$ cat src/rtl/awg_timing_pkg.sv
// Shared timing constants and helpers for the AWG control path.
// Provides the default clock rate and the prescaler width rule.
package awg_timing_pkg;

    localparam int CLK_FREQ_HZ_DEFAULT = 50_000_000;

    // Width needed to count 0..n-1, never narrower than one bit.
    function automatic int cnt_width(input int n);
        return (n <= 2) ? 1 : $clog2(n);
    endfunction

endpackage

$ cat src/rtl/mod_n_counter.sv
// Enabled modulo-N counter with a registered terminal-count pulse.
// The pulse is high the cycle after the count wraps from N-1 to 0.
module mod_n_counter
    import awg_timing_pkg::*;
#(
    parameter int N = CLK_FREQ_HZ_DEFAULT,
    localparam int W = cnt_width(N)
) (
    input  logic         clk,
    input  logic         rst_n,
    input  logic         en,
    input  logic         clr,
    output logic [W-1:0] count,
    output logic         tc
);

    localparam logic [W-1:0] LAST = W'(N - 1);

    logic [W-1:0] r_count;
    logic         r_tc;
    logic         w_last;

    assign w_last = (r_count == LAST);

    // Count enabled cycles; clear and reset win over a coincident wrap.
    always_ff @(posedge clk) begin
        if (!rst_n) begin
            r_count <= '0;
            r_tc    <= 1'b0;
        end else if (clr) begin
            r_count <= '0;
            r_tc    <= 1'b0;
        end else if (en) begin
            r_count <= w_last ? '0 : r_count + 1'b1;
            r_tc    <= w_last;
        end else begin
            r_tc    <= 1'b0;
        end
    end

    assign count = r_count;
    assign tc    = r_tc;

endmodule

$ cat src/rtl/t1s_gen.sv
// One-second timebase: strobe, 0.5 Hz square wave, seconds counter.
// The prescaler wrap edge also updates the level and seconds registers.
module t1s_gen
    import awg_timing_pkg::*;
#(
    parameter int CLK_FREQ_HZ = CLK_FREQ_HZ_DEFAULT,
    parameter int SEC_W       = 16
) (
    input  logic             clk,
    input  logic             rst_n,
    input  logic             en,
    input  logic             clr,
    output logic             s,
    output logic             s_level,
    output logic [SEC_W-1:0] sec_cnt
);

    localparam int CW = cnt_width(CLK_FREQ_HZ);
    localparam logic [CW-1:0] LAST = CW'(CLK_FREQ_HZ - 1);

    logic [CW-1:0]    w_count;
    logic             w_tc;
    logic             w_wrap;
    logic             r_level;
    logic [SEC_W-1:0] r_sec;

    mod_n_counter #(
        .N(CLK_FREQ_HZ)
    ) u_presc (
        .clk  (clk),
        .rst_n(rst_n),
        .en   (en),
        .clr  (clr),
        .count(w_count),
        .tc   (w_tc)
    );

    assign w_wrap = en && !clr && (w_count == LAST);

    // Toggle the level and bump seconds on the same edge the prescaler wraps.
    always_ff @(posedge clk) begin
        if (!rst_n) begin
            r_level <= 1'b0;
            r_sec   <= '0;
        end else if (clr) begin
            r_sec   <= '0;
        end else if (w_wrap) begin
            r_level <= ~r_level;
            r_sec   <= r_sec + 1'b1;
        end
    end

    assign s       = w_tc;
    assign s_level = r_level;
    assign sec_cnt = r_sec;

endmodule

$ cat config.mk
export PLATFORM = ihp-sg13g2
export DESIGN_NAME = t1s_gen
export DESIGN_NICKNAME = d
export VERILOG_FILES = /design/src/rtl/awg_timing_pkg.sv /design/src/rtl/mod_n_counter.sv /design/src/rtl/t1s_gen.sv
export SDC_FILE = /design/constraint.sdc
export NUM_CORES = 1
export LEC_CHECK = 0
export CAP_MARGIN = 20
export CORE_MARGIN = 35
export CORE_UTILIZATION = 55
export CTS_BUF_LIST = sg13g2_buf_8
export DETAILED_ROUTE_END_ITERATION = 12
export DONT_BUFFER_PORTS = 1
export PLACE_DENSITY = 0.76
export SETUP_SLACK_MARGIN = 0.02
export SLEW_MARGIN = 20
export SYNTH_ARGS = -nofsm -noshare
export SYNTH_HDL_FRONTEND = slang
export SYNTH_SLANG_ARGS = --single-unit
$ cat constraint.sdc
create_clock -name clk -period 1.3 [get_ports clk]
set_input_delay 0.325 -clock clk [delete_from_list [all_inputs] [get_ports clk]]
set_output_delay 0.325 -clock clk [all_outputs]
set_load 0.005 [all_outputs]
# Yosys cells after proc, flatten, opt, wreduce, memory -nomap -nowiden
# Index checks and enable logic that the tools add are counted.
[op_classes] eq_ne=1 n_bitwise=4 mux=1 addsub=2 reduce_logical=6
[op_table] op="adder 26 x 1 -> 26 bit (second input constant)" count=1
[op_table] op="== test 26 bit (second input constant)" count=1
[op_table] op="two-way mux 26 bit" count=1
[op_table] op="adder 16 x 1 -> 16 bit (second input constant)" count=1
[op_table] op="inverter 1 bit" count=4
[op_table] op="OR reduction 3 bit" count=1
[op_table] op="logical AND 1 bit" count=2
[op_table] op="AND reduction 2 bit" count=1
[op_table] op="OR reduction 2 bit" count=1
[op_table] op="logical NOT 1 bit" count=1
[word_totals] wordCells=18 output_inout_bits=18 inputBits=4 reg_bits=44

# Logic depth before layout (Yosys ltp)
# Gate-level depths: netlist (run 1).
[logic_depth] word_depth=4 depth_mapped=8 ltp_nobuf=5

# Hierarchy
# A second synthesis (run 1) with hierarchy kept.
[unflattened] hier_cells=268 area_unflattened_um2=4383.6
[by_module_without_submodules] module="mod_n_counter" area_per_inst_um2=2567.4 instances=1 seq_area_each_um2=1322.7 cells_each=153
[by_module_without_submodules] module="t1s_gen" area_per_inst_um2=1816.2 instances=1 seq_area_each_um2=832.8 cells_each=115

# Worst setup path before layout (run 1)
# No wires, ideal clock.
[synth_timing] path_kind="input to register" start="in en" end="reg r_sec[7] (netlist: sec_cnt[7])" setup_ns=0.126 stages=6 required_time_ns=1.174 setup_slack_ns=-0.045 n_path_buf=1 arrival_ns=1.218 path_cell_list="nand4_1 -> nor3_2 -> nand4_1 -> buf_4 -> or3_1 -> a21oi_1"
[synth_via] elab_chain_len=2
[synth_rtl] element="start: declaration" line="t1s_gen.sv:11" rtl="input logic en,"
[synth_rtl] element="logical AND 1 bit (2 in a row)" line="t1s_gen.sv:38" rtl="assign w_wrap = en && !clr && (w_count == LAST);"
[synth_rtl] element="end signal: assignment" line="t1s_gen.sv:49" rtl="r_sec <= r_sec + 1'b1;"
[synth_rtl] element="end: declaration" line="t1s_gen.sv:25" rtl="logic [SEC_W-1:0] r_sec;"
# No other way between the ends.
# A chain may end at the register's enable or synchronous reset.

# Final worst setup path (run 1)
[layout_timing] start="reg u_presc.r_count[9] (netlist: u_presc.count[9])" end="reg r_sec[5] (netlist: sec_cnt[5])"
[layout_via] elab_chain_len=2
[layout_rtl] element="start: declaration" line="mod_n_counter.sv:19" rtl="logic [W-1:0] r_count;"
[layout_rtl] element="start signal: assignment" line="mod_n_counter.sv:34" rtl="r_count <= w_last ? '0 : r_count + 1'b1;"
[layout_rtl] element="== test 26 bit" line="t1s_gen.sv:38"
[layout_rtl] element="logical AND 1 bit" line="t1s_gen.sv:38"
# No other way between the ends.

==> impl_metrics.py, run 1 <==
metrics = {
    "run_status": {
        "status": "completed",
    },
    "pwr": {
        "p_clk_share_pct": 31.4,
        "p_sw_mw": 0.374,
        "swShare_pct": 13.7,
        "power.total_mw": 2.74,
        "p_seq_share_pct": 67.1,
        "pwr_density_cell_nw_per_um2": 541,
        "p_int_mw": 2.36,
        "combPwrFrac_pct": 1.5,
        "p_leak_nw": 134,
        "vdd_drop_max_mv": 3.19,
    },
    "global_route": {
        "gr-total-overflow": 0,
        "grt_max_degree": 9,
        "grt_pass1_wl_um": 10500,
        "antenna_found_initial": 0,
        "grt_pass1_vias": 1774,
        "globalRouteTotalUtil_pct": 3.83,
    },
    "cells_and_area": {
        "instances_no_fill": 329,
        "drive_gt1_share_pct": 10.9,
        "nNetsFinal": 331,
        "synthToLayoutAreaGrowth_pct": 25.3,
        "final_cell_mix": "tiehi (44), dfrbpq_1 (43), buf_1 (39)",
        "antenna_cells": 0,
        "nFillCells": 294,
        "fin_area_um2": 5060,
        "final_common_cell": "tiehi",
    },
    "detailed_routing": {
        "ant_nets": 0,
        "wire_per_inst_um": 21.3,
        "wirelength_um": 6990,
        "via_per_inst": 5.48,
        "wl_metal3_um": 2840,
        "vias": 1804,
        "drtPass1Iterations": 4,
        "drc": 0,
        "drt_iter0_drc": 112,
        "metal2_length_um": 3980,
        "metal4WireLength_um": 164,
    },
    "placement": {
        "hpwl_um": 5260,
        "place_area_um2": 4640,
        "port_buffers": 0,
        "place.gp.congestion": 0.493,
        "dp.cells": 308,
    },
    "floorplanning": {
        "die-area_um2": 24200,
        "coreArea_um2": 6780,
        "start_util_pct": 59.6,
        "num_io_pins": 22,
        "rows": 21,
        "die_h_um": 156,
        "die_w_um": 156,
        "nWellTaps": 0,
    },
    "clock_network": {
        "cts_buffers": 9,
        "clkLatencyLatePin_ns": 0.17,
        "clkTransAtPathRegs_ns": 0.03,
        "cts_tree": "done",
        "cts-root-buf": "buf_8",
        "postCtsHoldBufs": 0,
        "clkSinkCount": 44,
        "cts_buffer_depth": 2,
        "htreeDepth": 3,
    },
    "setup_path": {
        "crit_buf_inv": 2,
        "end_kind": "register",
        "path_class": "register to register",
        "endpoint": "sec_cnt[5]",
        "r2r-end": "sec_cnt[5]",
        "rr_startpoint": "u_presc.count[9]",
        "crit_path_start_kind": "register",
        "crit_start": "u_presc.count[9]",
        "cpMaxStageDelayCell": "and4_1",
        "crit_chain": "nor4_2 > and4_1 > nand4_1 > buf_4 > buf_8 > or3_1 > a21oi_2",
        "critical_path.max_stage_delay_ns": 0.24,
        "path_depth": 7,
        "r2r_slack_ns": 0.03,
        "crit_fanout": 6,
        "cpLargestDelayFamily": "simple AND/OR/NAND/NOR gates",
        "critPathRequiredTime_ns": 1.35,
        "worstPathArrival_ns": 1.32,
        "r2r_cells": 7,
    },
    "synthesis": {
        "yosys.cell_types.count": 25,
        "synth_area_leader_cell": "dfrbpq_1",
        "synth-main-ff-cell": "dfrbpq_1",
        "yosysSeqAreaShare_pct": 53.3,
        "yosys_warnings": 1,
        "synth_cells": 229,
        "synth_area_leaders": "dfrbpq_1 (53%), xor2_1 (7.5%), nor2_1 (6.1%)",
        "synth_area_um2": 4040,
        "syn_area_per_cell_um2": 17.6,
        "yosysTopAreaCellShare_pct": 53.3,
        "ys_seq_elements": 44,
    },
    "job": {
        "cap_violations": 0,
    },
    "sta": {
        "fin_crit_sh_pct": 97.6,
        "period_needed_ns": 1.27,
        "setup_tns_ns": 0,
        "finalHoldViolCount": 0,
        "worstMarginPinSlew_ns": 0.252,
        "skew_ns": 0.00176,
        "drv_fanout": 0,
        "max_freq_mhz": 788,
        "relSlewSlack_pct": 89.9,
        "setup_viol": 0,
        "rsz0062_at_grt": "yes",
        "slew_viol_final": 0,
    },
    "hold_path": {
        "hp-class": "primary input to register",
    },
}
## Yosys cell counts, types with 2 or more instances
library cell,number
o21ai_1,12
buf_4,3
buf_2,3
inv_1,7
and4_1,4
nand4_1,17
nand2b_1,2
buf_1,4
nand3_1,12
nor4_1,6
and3_1,3
or3_1,12
xnor2_1,10
a21oi_1,12
and2_1,3
xor2_1,21
nand2_1,14
dfrbpq_1,44
nor2_1,34
## cell families (layout without fill, tap and decap cells)
family / Yosys count / in the layout / share of synthesized area [%]
XOR/XNOR: 31 / 31 / 11.1
buffers and inverters: 17 / 74 / 3.41
other: 1 / 44 / 0.180
AND/OR/NAND/NOR: 112 / 112 / 26.5
AO/OA/AOI/OAI: 24 / 24 / 5.39
flip-flops: 44 / 44 / 53.3
## power by group through the flow
stage,Combinational (mW),Sequential (mW),Clock (mW)
4_1_cts,0.0372,1.83,0.887
3_5_place_dp,0.0371,1.85,0
6_report,0.0406,1.84,0.861
3_3_place_gp,0.0370,1.85,0
2_1_floorplan,0.0265,1.85,0
5_1_grt,0.0479,1.83,0.924
## metal layers
metal	track usage (%)	vias up	share of wire [%]
Metal1	-	990	-
Metal2	9.97	782	57
Metal3	5.79	32	41
Metal4	0	0	2.3
Metal5	0	-	0
## worst register-to-register path: cells and delay by family, from the launching register on
kind	cells	stage delay, ns
AND/OR/NAND/NOR	4	0.68
buffers and inverters	2	0.23
flip-flops	1	0.18
AO/OA/AOI/OAI	1	0.07
## how the worst min path moves through the flow
stage | from | to | slack, ns | cells past startpoint
4_1_cts | rst_n | s_level | 0.24 | 2
2_1_floorplan | sec_cnt[15] | sec_cnt[15] | 0.30 | 2
3_3_place_gp | u_presc.count[3] | u_presc.count[3] | 0.33 | 2
5_1_grt | rst_n | s_level | 0.25 | 2
6_report | rst_n | s_level | 0.25 | 2
3_5_place_dp | u_presc.count[4] | u_presc.count[4] | 0.33 | 2
## area by class of cell
class,instances,area [um2],area share (%)
tie cells,44,319,6.31
multi-input cells,167,1790,35.4
clock inverters,4,21.8,0.430
repair buffers,54,519,10.3
flip-flops and latches,44,2160,42.6
clock buffers,9,212,4.19
inverters,7,38.1,0.753
## timing repair
item	in CTS	in global routing
endpoints found under the setup margin	15	25
endpoints found under the hold margin	0	0
pin swaps	2	10
setup buffers	1	7
resized for setup	0	18
gates cloned	0	0
## flip-flops by register name, indices dropped and copies added, names as in the netlist
register       flops
u_presc.tc         1
u_presc.count     26
sec_cnt           16
s_level            1
## per-stage QoR
step | setup slack [ns] | hold WS, ns | util (%)
2_1_floorplan | -0.0398 | 0.303 | -
3_3_place_gp | -0.0196 | 0.326 | 68.4
4_1_cts | 0.0252 | 0.242 | 71.9
6_report | 0.0309 | 0.255 | 74.6
5_1_grt | -0.0525 | 0.245 | 74.6
3_5_place_dp | -0.109 | 0.328 | 68.4
No activity file was read; power rests on OpenSTA's default activity.
==> run 2: changes to the inputs <==
CORE_UTILIZATION = 57   (was 55)
PLACE_DENSITY = 0.79   (was 0.76)
==> run 2 against run 1 <==
Compared with the run above:
- the run now ends with setup timing unresolved
- sequential power hardly changed
- flip-flop and latch count unchanged
- sequential share of layout area up 0.79 points
- power barely moved
- via count fell by 0.55%
- cell count decreased by 2.1%
- worst hold slack better by 0.0094 ns
- die area down 1.9%
- global-route usage about the same
- utilization fell by 0.11 points
- clock power fell by 0.7%
- register-to-register slack got worse by 0.04 ns
- largest power group unchanged
==> impl_metrics.py, run 2 (synthesized netlist as in run 1, its figures left out) <==
metrics = {
    "setup_path": {
        "path_class": "register to register",
        "r2r_slack_ns": -0.01,
        "crit_fanout": 8,
        "crit_path_start_kind": "register",
        "critPathRequiredTime_ns": 1.34,
        "end_kind": "register",
        "worstPathArrival_ns": 1.36,
    },
    "pwr": {
        "p_leak_nw": 134,
        "p_sw_mw": 0.371,
        "p_clk_share_pct": 31.3,
        "p_int_mw": 2.36,
        "pwr_density_cell_nw_per_um2": 550,
        "swShare_pct": 13.6,
        "vdd_drop_max_mv": 4.08,
        "combPwrFrac_pct": 1.6,
        "p_seq_share_pct": 67.1,
        "power.total_mw": 2.73,
    },
    "detailed_routing": {
        "via_per_inst": 5.57,
        "wl_metal3_um": 2660,
        "metal4WireLength_um": 169,
        "drc": 0,
        "ant_nets": 0,
        "wire_per_inst_um": 21.5,
        "vias": 1794,
        "wirelength_um": 6910,
        "metal2_length_um": 4080,
        "drt_iter0_drc": 99,
        "drtPass1Iterations": 4,
    },
    "placement": {
        "hpwl_um": 5200,
        "place.gp.congestion": 0.481,
        "place_area_um2": 4550,
        "port_buffers": 0,
    },
    "cells_and_area": {
        "final_cell_mix": "tiehi (44), dfrbpq_1 (43), nor2_1 (34)",
        "nNetsFinal": 324,
        "drive_gt1_share_pct": 11.2,
        "largest_reg_flops": 26,
        "synthToLayoutAreaGrowth_pct": 23.0,
        "fin_area_um2": 4970,
        "antenna_cells": 0,
        "final_common_cell": "tiehi",
    },
    "hold_path": {
        "hp-class": "primary input to register",
    },
    "sta": {
        "worstMarginPinSlew_ns": 0.238,
        "setup_viol": 3,
        "rsz0062_at_grt": "yes",
        "setup_ws_ns": -0.0122,
        "relSlewSlack_pct": 90.5,
        "period_needed_ns": 1.31,
        "skew_ns": 0.00202,
        "finalHoldViolCount": 0,
        "slew_viol_final": 0,
        "max_freq_mhz": 762,
        "fin_crit_sh_pct": 101,
        "drv_fanout": 0,
    },
    "clock_network": {
        "clkTransAtPathRegs_ns": 0.03,
        "cts_buffers": 9,
        "cts_tree": "done",
        "htreeDepth": 3,
        "cts_buffer_depth": 2,
        "clkLatencyLatePin_ns": 0.17,
        "postCtsHoldBufs": 0,
        "clkSinkCount": 44,
        "cts-root-buf": "buf_8",
    },
    "floorplanning": {
        "die-area_um2": 23800,
        "rows": 21,
        "die_w_um": 154,
        "num_io_pins": 22,
        "die_h_um": 154,
        "nWellTaps": 0,
        "coreArea_um2": 6670,
        "start_util_pct": 60.6,
    },
    "global_route": {
        "antenna_found_initial": 0,
        "grt_pass1_wl_um": 10400,
        "gr-total-overflow": 0,
        "globalRouteTotalUtil_pct": 3.84,
        "grt_max_degree": 9,
        "grt_pass1_vias": 1690,
    },
    "run_status": {
        "status": "finished with violations",
        "violations": "setup timing",
    },
    "job": {
        "cap_violations": 0,
    },
}
[run 2: routing by layer]
metal	track usage, %	vias to the layer above	share of wire [%]
Metal2	10.3	778	59
Metal3	5.53	37	39
Metal1	-	979	-
Metal5	0	-	0
Metal4	0	0	2.4
[run 2: stage by stage]
| stage | hold WS, ns | utilization (%) | TNS [ns] | setup WS [ns] | instances |
|---|---|---|---|---|---|
| after detailed placement | 0.324 | 68.2 | -0.901 | -0.0940 | 299 |
| after global routing | 0.251 | 74.5 | -1.13 | -0.0889 | 322 |
| after global placement | 0.325 | 68.2 | -0.216 | -0.0310 | 299 |
| final | 0.264 | 74.5 | -0.0231 | -0.0122 | 322 |
| after CTS | 0.257 | 71.9 | 0 | 0.0286 | 313 |
| after floorplan | 0.303 | - | -0.247 | -0.0398 | 272 |
[run 2: layout make-up]
cell class | count | area, um2
tie | 44 | 319
multi-input combinational | 167 | 1800
timing repair buffer | 47 | 417
clock buffer | 9 | 212
clock inverter | 4 | 21.8
fill | 281 | 1700
sequential | 44 | 2160
inverter | 7 | 38.1
[run 2: power groups by stage]
stage	clock network [mW]	logic, mW	registers [mW]
3_5_place_dp	0	0.0350	1.85
2_1_floorplan	0	0.0265	1.85
5_1_grt	0.913	0.0502	1.83
4_1_cts	0.871	0.0353	1.84
6_report	0.855	0.0435	1.84
3_3_place_gp	0	0.0345	1.85
[run 2: timing repair]
| item | in CTS | in global routing |
|---|---|---|
| setup buffers | 1 | 9 |
| setup endpoints to repair | 10 | 28 |
| pin swaps | 2 | 11 |
| gates resized for setup | 0 | 20 |
[run 2: worst max-delay path, stage by stage, from the launching register on]
cell,delay (ns)
dfrbpq_2,0.19
nand4_1,0.21
nor3_2,0.17
buf_2,0.12
nand4_1,0.09
buf_4,0.12
buf_2,0.08
or3_1,0.14
a21oi_2,0.07
[run 2: path summary, 6_finish.rpt]
kind / cells past startpoint / end / start
worst max register to register: 8 / sec_cnt[6] / u_presc.count[2]
worst min-delay path: 2 / u_presc.tc / rst_n
worst min register to register: 2 / u_presc.count[3] / u_presc.count[3]
worst max-delay path: 8 / sec_cnt[6] / u_presc.count[2]
==> run 3: changes to the inputs <==
ABC_AREA = 1   (was not set)
clock period = 1.2 ns   (was 1.3 ns; I/O delays follow)
==> run 3 against run 2 <==
Compared with the run above:
- the flow still finishes with violations (setup timing)
- first-iteration DRC count increased by 64%
- largest cell class unchanged
- design area increased by 15%
- critical path depth increased by 3
- clock power increased by 9.7%
- critical endpoint is now sec_cnt[15]
- combinational power increased by 16%
- sequential share of layout area decreased by 5.1 points
- routed wire length increased by 19%
- non-clock buffer count increased by 52
- count of clock-buffer cells in the layout unchanged
- flip-flop and latch count unchanged
- power increased by 9.0%
- synthesized cell count increased by 17%
==> impl_metrics.py, run 3 <==
metrics = {
    "run_status": {
        "status": "finished with violations",
        "violations": "setup timing",
    },
    "floorplanning": {
        "start_util_pct": 61.4,
        "rows": 21,
        "die_h_um": 155,
        "num_io_pins": 22,
        "coreArea_um2": 6740,
        "nWellTaps": 0,
        "die-area_um2": 24100,
        "die_w_um": 155,
    },
    "setup_path": {
        "crit_buf_inv": 2,
        "crit_fanout": 5,
        "cpLargestDelayFamily": "simple AND/OR/NAND/NOR gates",
        "crit_chain": "nand2_2 > nor2_2 > nand4_1 > nor3_2 > nand3_1 > buf_8 > buf_1 > nor3_2 > nand3_1 > nand2_2 > nor2b_2",
        "end_kind": "register",
        "critPathRequiredTime_ns": 1.25,
        "crit_path_start_kind": "register",
        "cpMaxStageDelayCell": "dfrbpq_2",
        "path_class": "register to register",
        "critical_path.max_stage_delay_ns": 0.19,
        "worstPathArrival_ns": 1.47,
    },
    "detailed_routing": {
        "drt_iter0_drc": 162,
        "via_per_inst": 5.30,
        "drtPass1Iterations": 4,
        "ant_nets": 0,
        "wire_per_inst_um": 19.6,
        "drc": 0,
        "wirelength_um": 8240,
        "vias": 2230,
    },
    "pwr": {
        "p_int_mw": 2.57,
        "p_sw_mw": 0.413,
        "power.total_mw": 2.98,
        "swShare_pct": 13.8,
        "vdd_drop_max_mv": 6.09,
        "p_leak_nw": 104,
        "p_seq_share_pct": 66.8,
        "p_clk_share_pct": 31.5,
        "combPwrFrac_pct": 1.7,
        "pwr_density_cell_nw_per_um2": 522,
    },
    "clock_network": {
        "cts_buffers": 9,
        "clkTransAtPathRegs_ns": 0.03,
        "cts_buffer_depth": 2,
        "cts_tree": "done",
        "clkLatencyLatePin_ns": 0.17,
        "htreeDepth": 3,
        "clkSinkCount": 44,
        "cts-root-buf": "buf_8",
    },
    "synthesis": {
        "yosysTopAreaCellShare_pct": 52.1,
        "synth_most_common_cell": "nor2_1",
        "yosys_warnings": 1,
        "synth_common_cells": "nor2_1 (49), dfrbpq_1 (44), inv_1 (30), nor3_1 (30), nand2_1 (24)",
        "synth_area_um2": 4140,
        "synth_cells": 268,
        "ys_seq_elements": 44,
        "synth_area_leader_cell": "dfrbpq_1",
        "synth_area_leaders": "dfrbpq_1 (52%), nor2_1 (8.6%), nor3_1 (6.6%)",
        "syn_area_per_cell_um2": 15.4,
        "yosysSeqAreaShare_pct": 52.1,
        "yosys.cell_types.count": 27,
        "synth-main-ff-cell": "dfrbpq_1",
    },
    "cells_and_area": {
        "final_cell_mix": "buf_1 (81), tiehi (44), nor2_1 (39)",
        "final_common_cell": "buf_1",
        "synthToLayoutAreaGrowth_pct": 37.9,
        "largest_reg_flops": 26,
        "postLayoutCoreUtil_pct": 84.6,
        "drive_gt1_share_pct": 25.9,
        "antenna_cells": 0,
        "nFillCells": 239,
        "nNetsFinal": 421,
    },
    "sta": {
        "period_needed_ns": 1.41,
        "skew_ns": 0.00592,
        "relSlewSlack_pct": 91.7,
        "setup_ws_ns": -0.211,
        "fin_crit_sh_pct": 118,
        "worstMarginPinSlew_ns": 0.209,
        "finalHoldViolCount": 0,
        "setup_viol": 29,
        "drv_fanout": 0,
        "rsz0062_at_grt": "yes",
        "max_freq_mhz": 709,
        "slew_viol_final": 0,
    },
    "global_route": {
        "gr-total-overflow": 0,
        "globalRouteTotalUtil_pct": 4.22,
        "grt_pass1_wl_um": 11800,
        "antenna_found_initial": 0,
        "grt_pass1_vias": 2068,
        "grt_max_degree": 9,
    },
    "placement": {
        "hpwl_um": 5690,
        "port_buffers": 0,
        "place.gp.congestion": 0.471,
    },
    "hold_path": {
        "hp-class": "primary input to register",
    },
    "job": {
        "cap_violations": 0,
    },
}
[run 3: worst paths after layout]
kind | cells past startpoint | from | end | slack, ns
setup / recovery | 11 | u_presc.count[22] | sec_cnt[15] | -0.21
hold / removal | 1 | en | u_presc.count[23] | 0.21
setup reg to reg | 11 | u_presc.count[22] | sec_cnt[15] | -0.21
hold reg to reg | 1 | s_level | s_level | 0.31
[run 3: what timing repair did]
| action | in CTS | in global routing |
|---|---|---|
| setup buffers | 17 | 16 |
| resized for setup | 20 | 42 |
| setup endpoints to repair | 27 | 36 |
| hold buffers | 0 | 0 |
| pin swaps | 21 | 34 |
[run 3: stage by stage]
stage | cell area (um2) | TNS (ns) | hold slack, ns | setup slack (ns) | instances
2_1_floorplan | 4490 | -0.0801 | 0.270 | -0.0309 | 311
5_1_grt | 5710 | -5.48 | 0.195 | -0.296 | 421
3_3_place_gp | 5040 | -0.121 | 0.307 | -0.0384 | 384
6_report | 5710 | -2.92 | 0.210 | -0.211 | 421
3_5_place_dp | 5040 | -0.536 | 0.312 | -0.0904 | 384
4_1_cts | 5490 | -0.517 | 0.201 | -0.0743 | 412
[run 3: power by group through the flow]
stage / Clock [mW] / Combinational [mW] / Sequential, mW
after global routing: 1.01 / 0.0569 / 1.99
after global placement: 0 / 0.0446 / 2.01
final: 0.938 / 0.0506 / 1.99
after floorplan: 0 / 0.0302 / 2.01
after CTS: 0.957 / 0.0457 / 1.99
after detailed placement: 0 / 0.0448 / 2.01
[run 3: area by class of cell]
cell class                 instances  area, um2  share of cell area, %
clock buffer                       9        212                   3.72
clock inverter                     6       32.7                  0.572
inverter                          35        229                   4.01
multi-input combinational        184       1900                   33.2
sequential                        44       2190                   38.3
tie                               44        319                   5.59
timing repair buffer              99        829                   14.5
[run 3: kinds of logic (layout without fill, tap and decap cells)]
kind of cell / after synthesis / in the layout / synth area share [%]
buffers and inverters: 39 / 149 / 6.14
AND/OR/NAND/NOR: 164 / 164 / 35.9
flip-flops: 44 / 44 / 52.1
AO/OA/AOI/OAI: 10 / 10 / 2.19
other: 1 / 44 / 0.175
XOR/XNOR: 10 / 10 / 3.51
[run 3: metal layers]
| metal | global-route usage [%] | share of wire (%) | up-vias | wire [um] |
|---|---|---|---|---|
| Metal5 | 0 | 0 | - | 0 |
| Metal1 | - | - | 1169 | - |
| Metal4 | 0 | 6.7 | 0 | 554 |
| Metal3 | 6.76 | 40 | 93 | 3310 |
| Metal2 | 10.5 | 53 | 968 | 4380 |
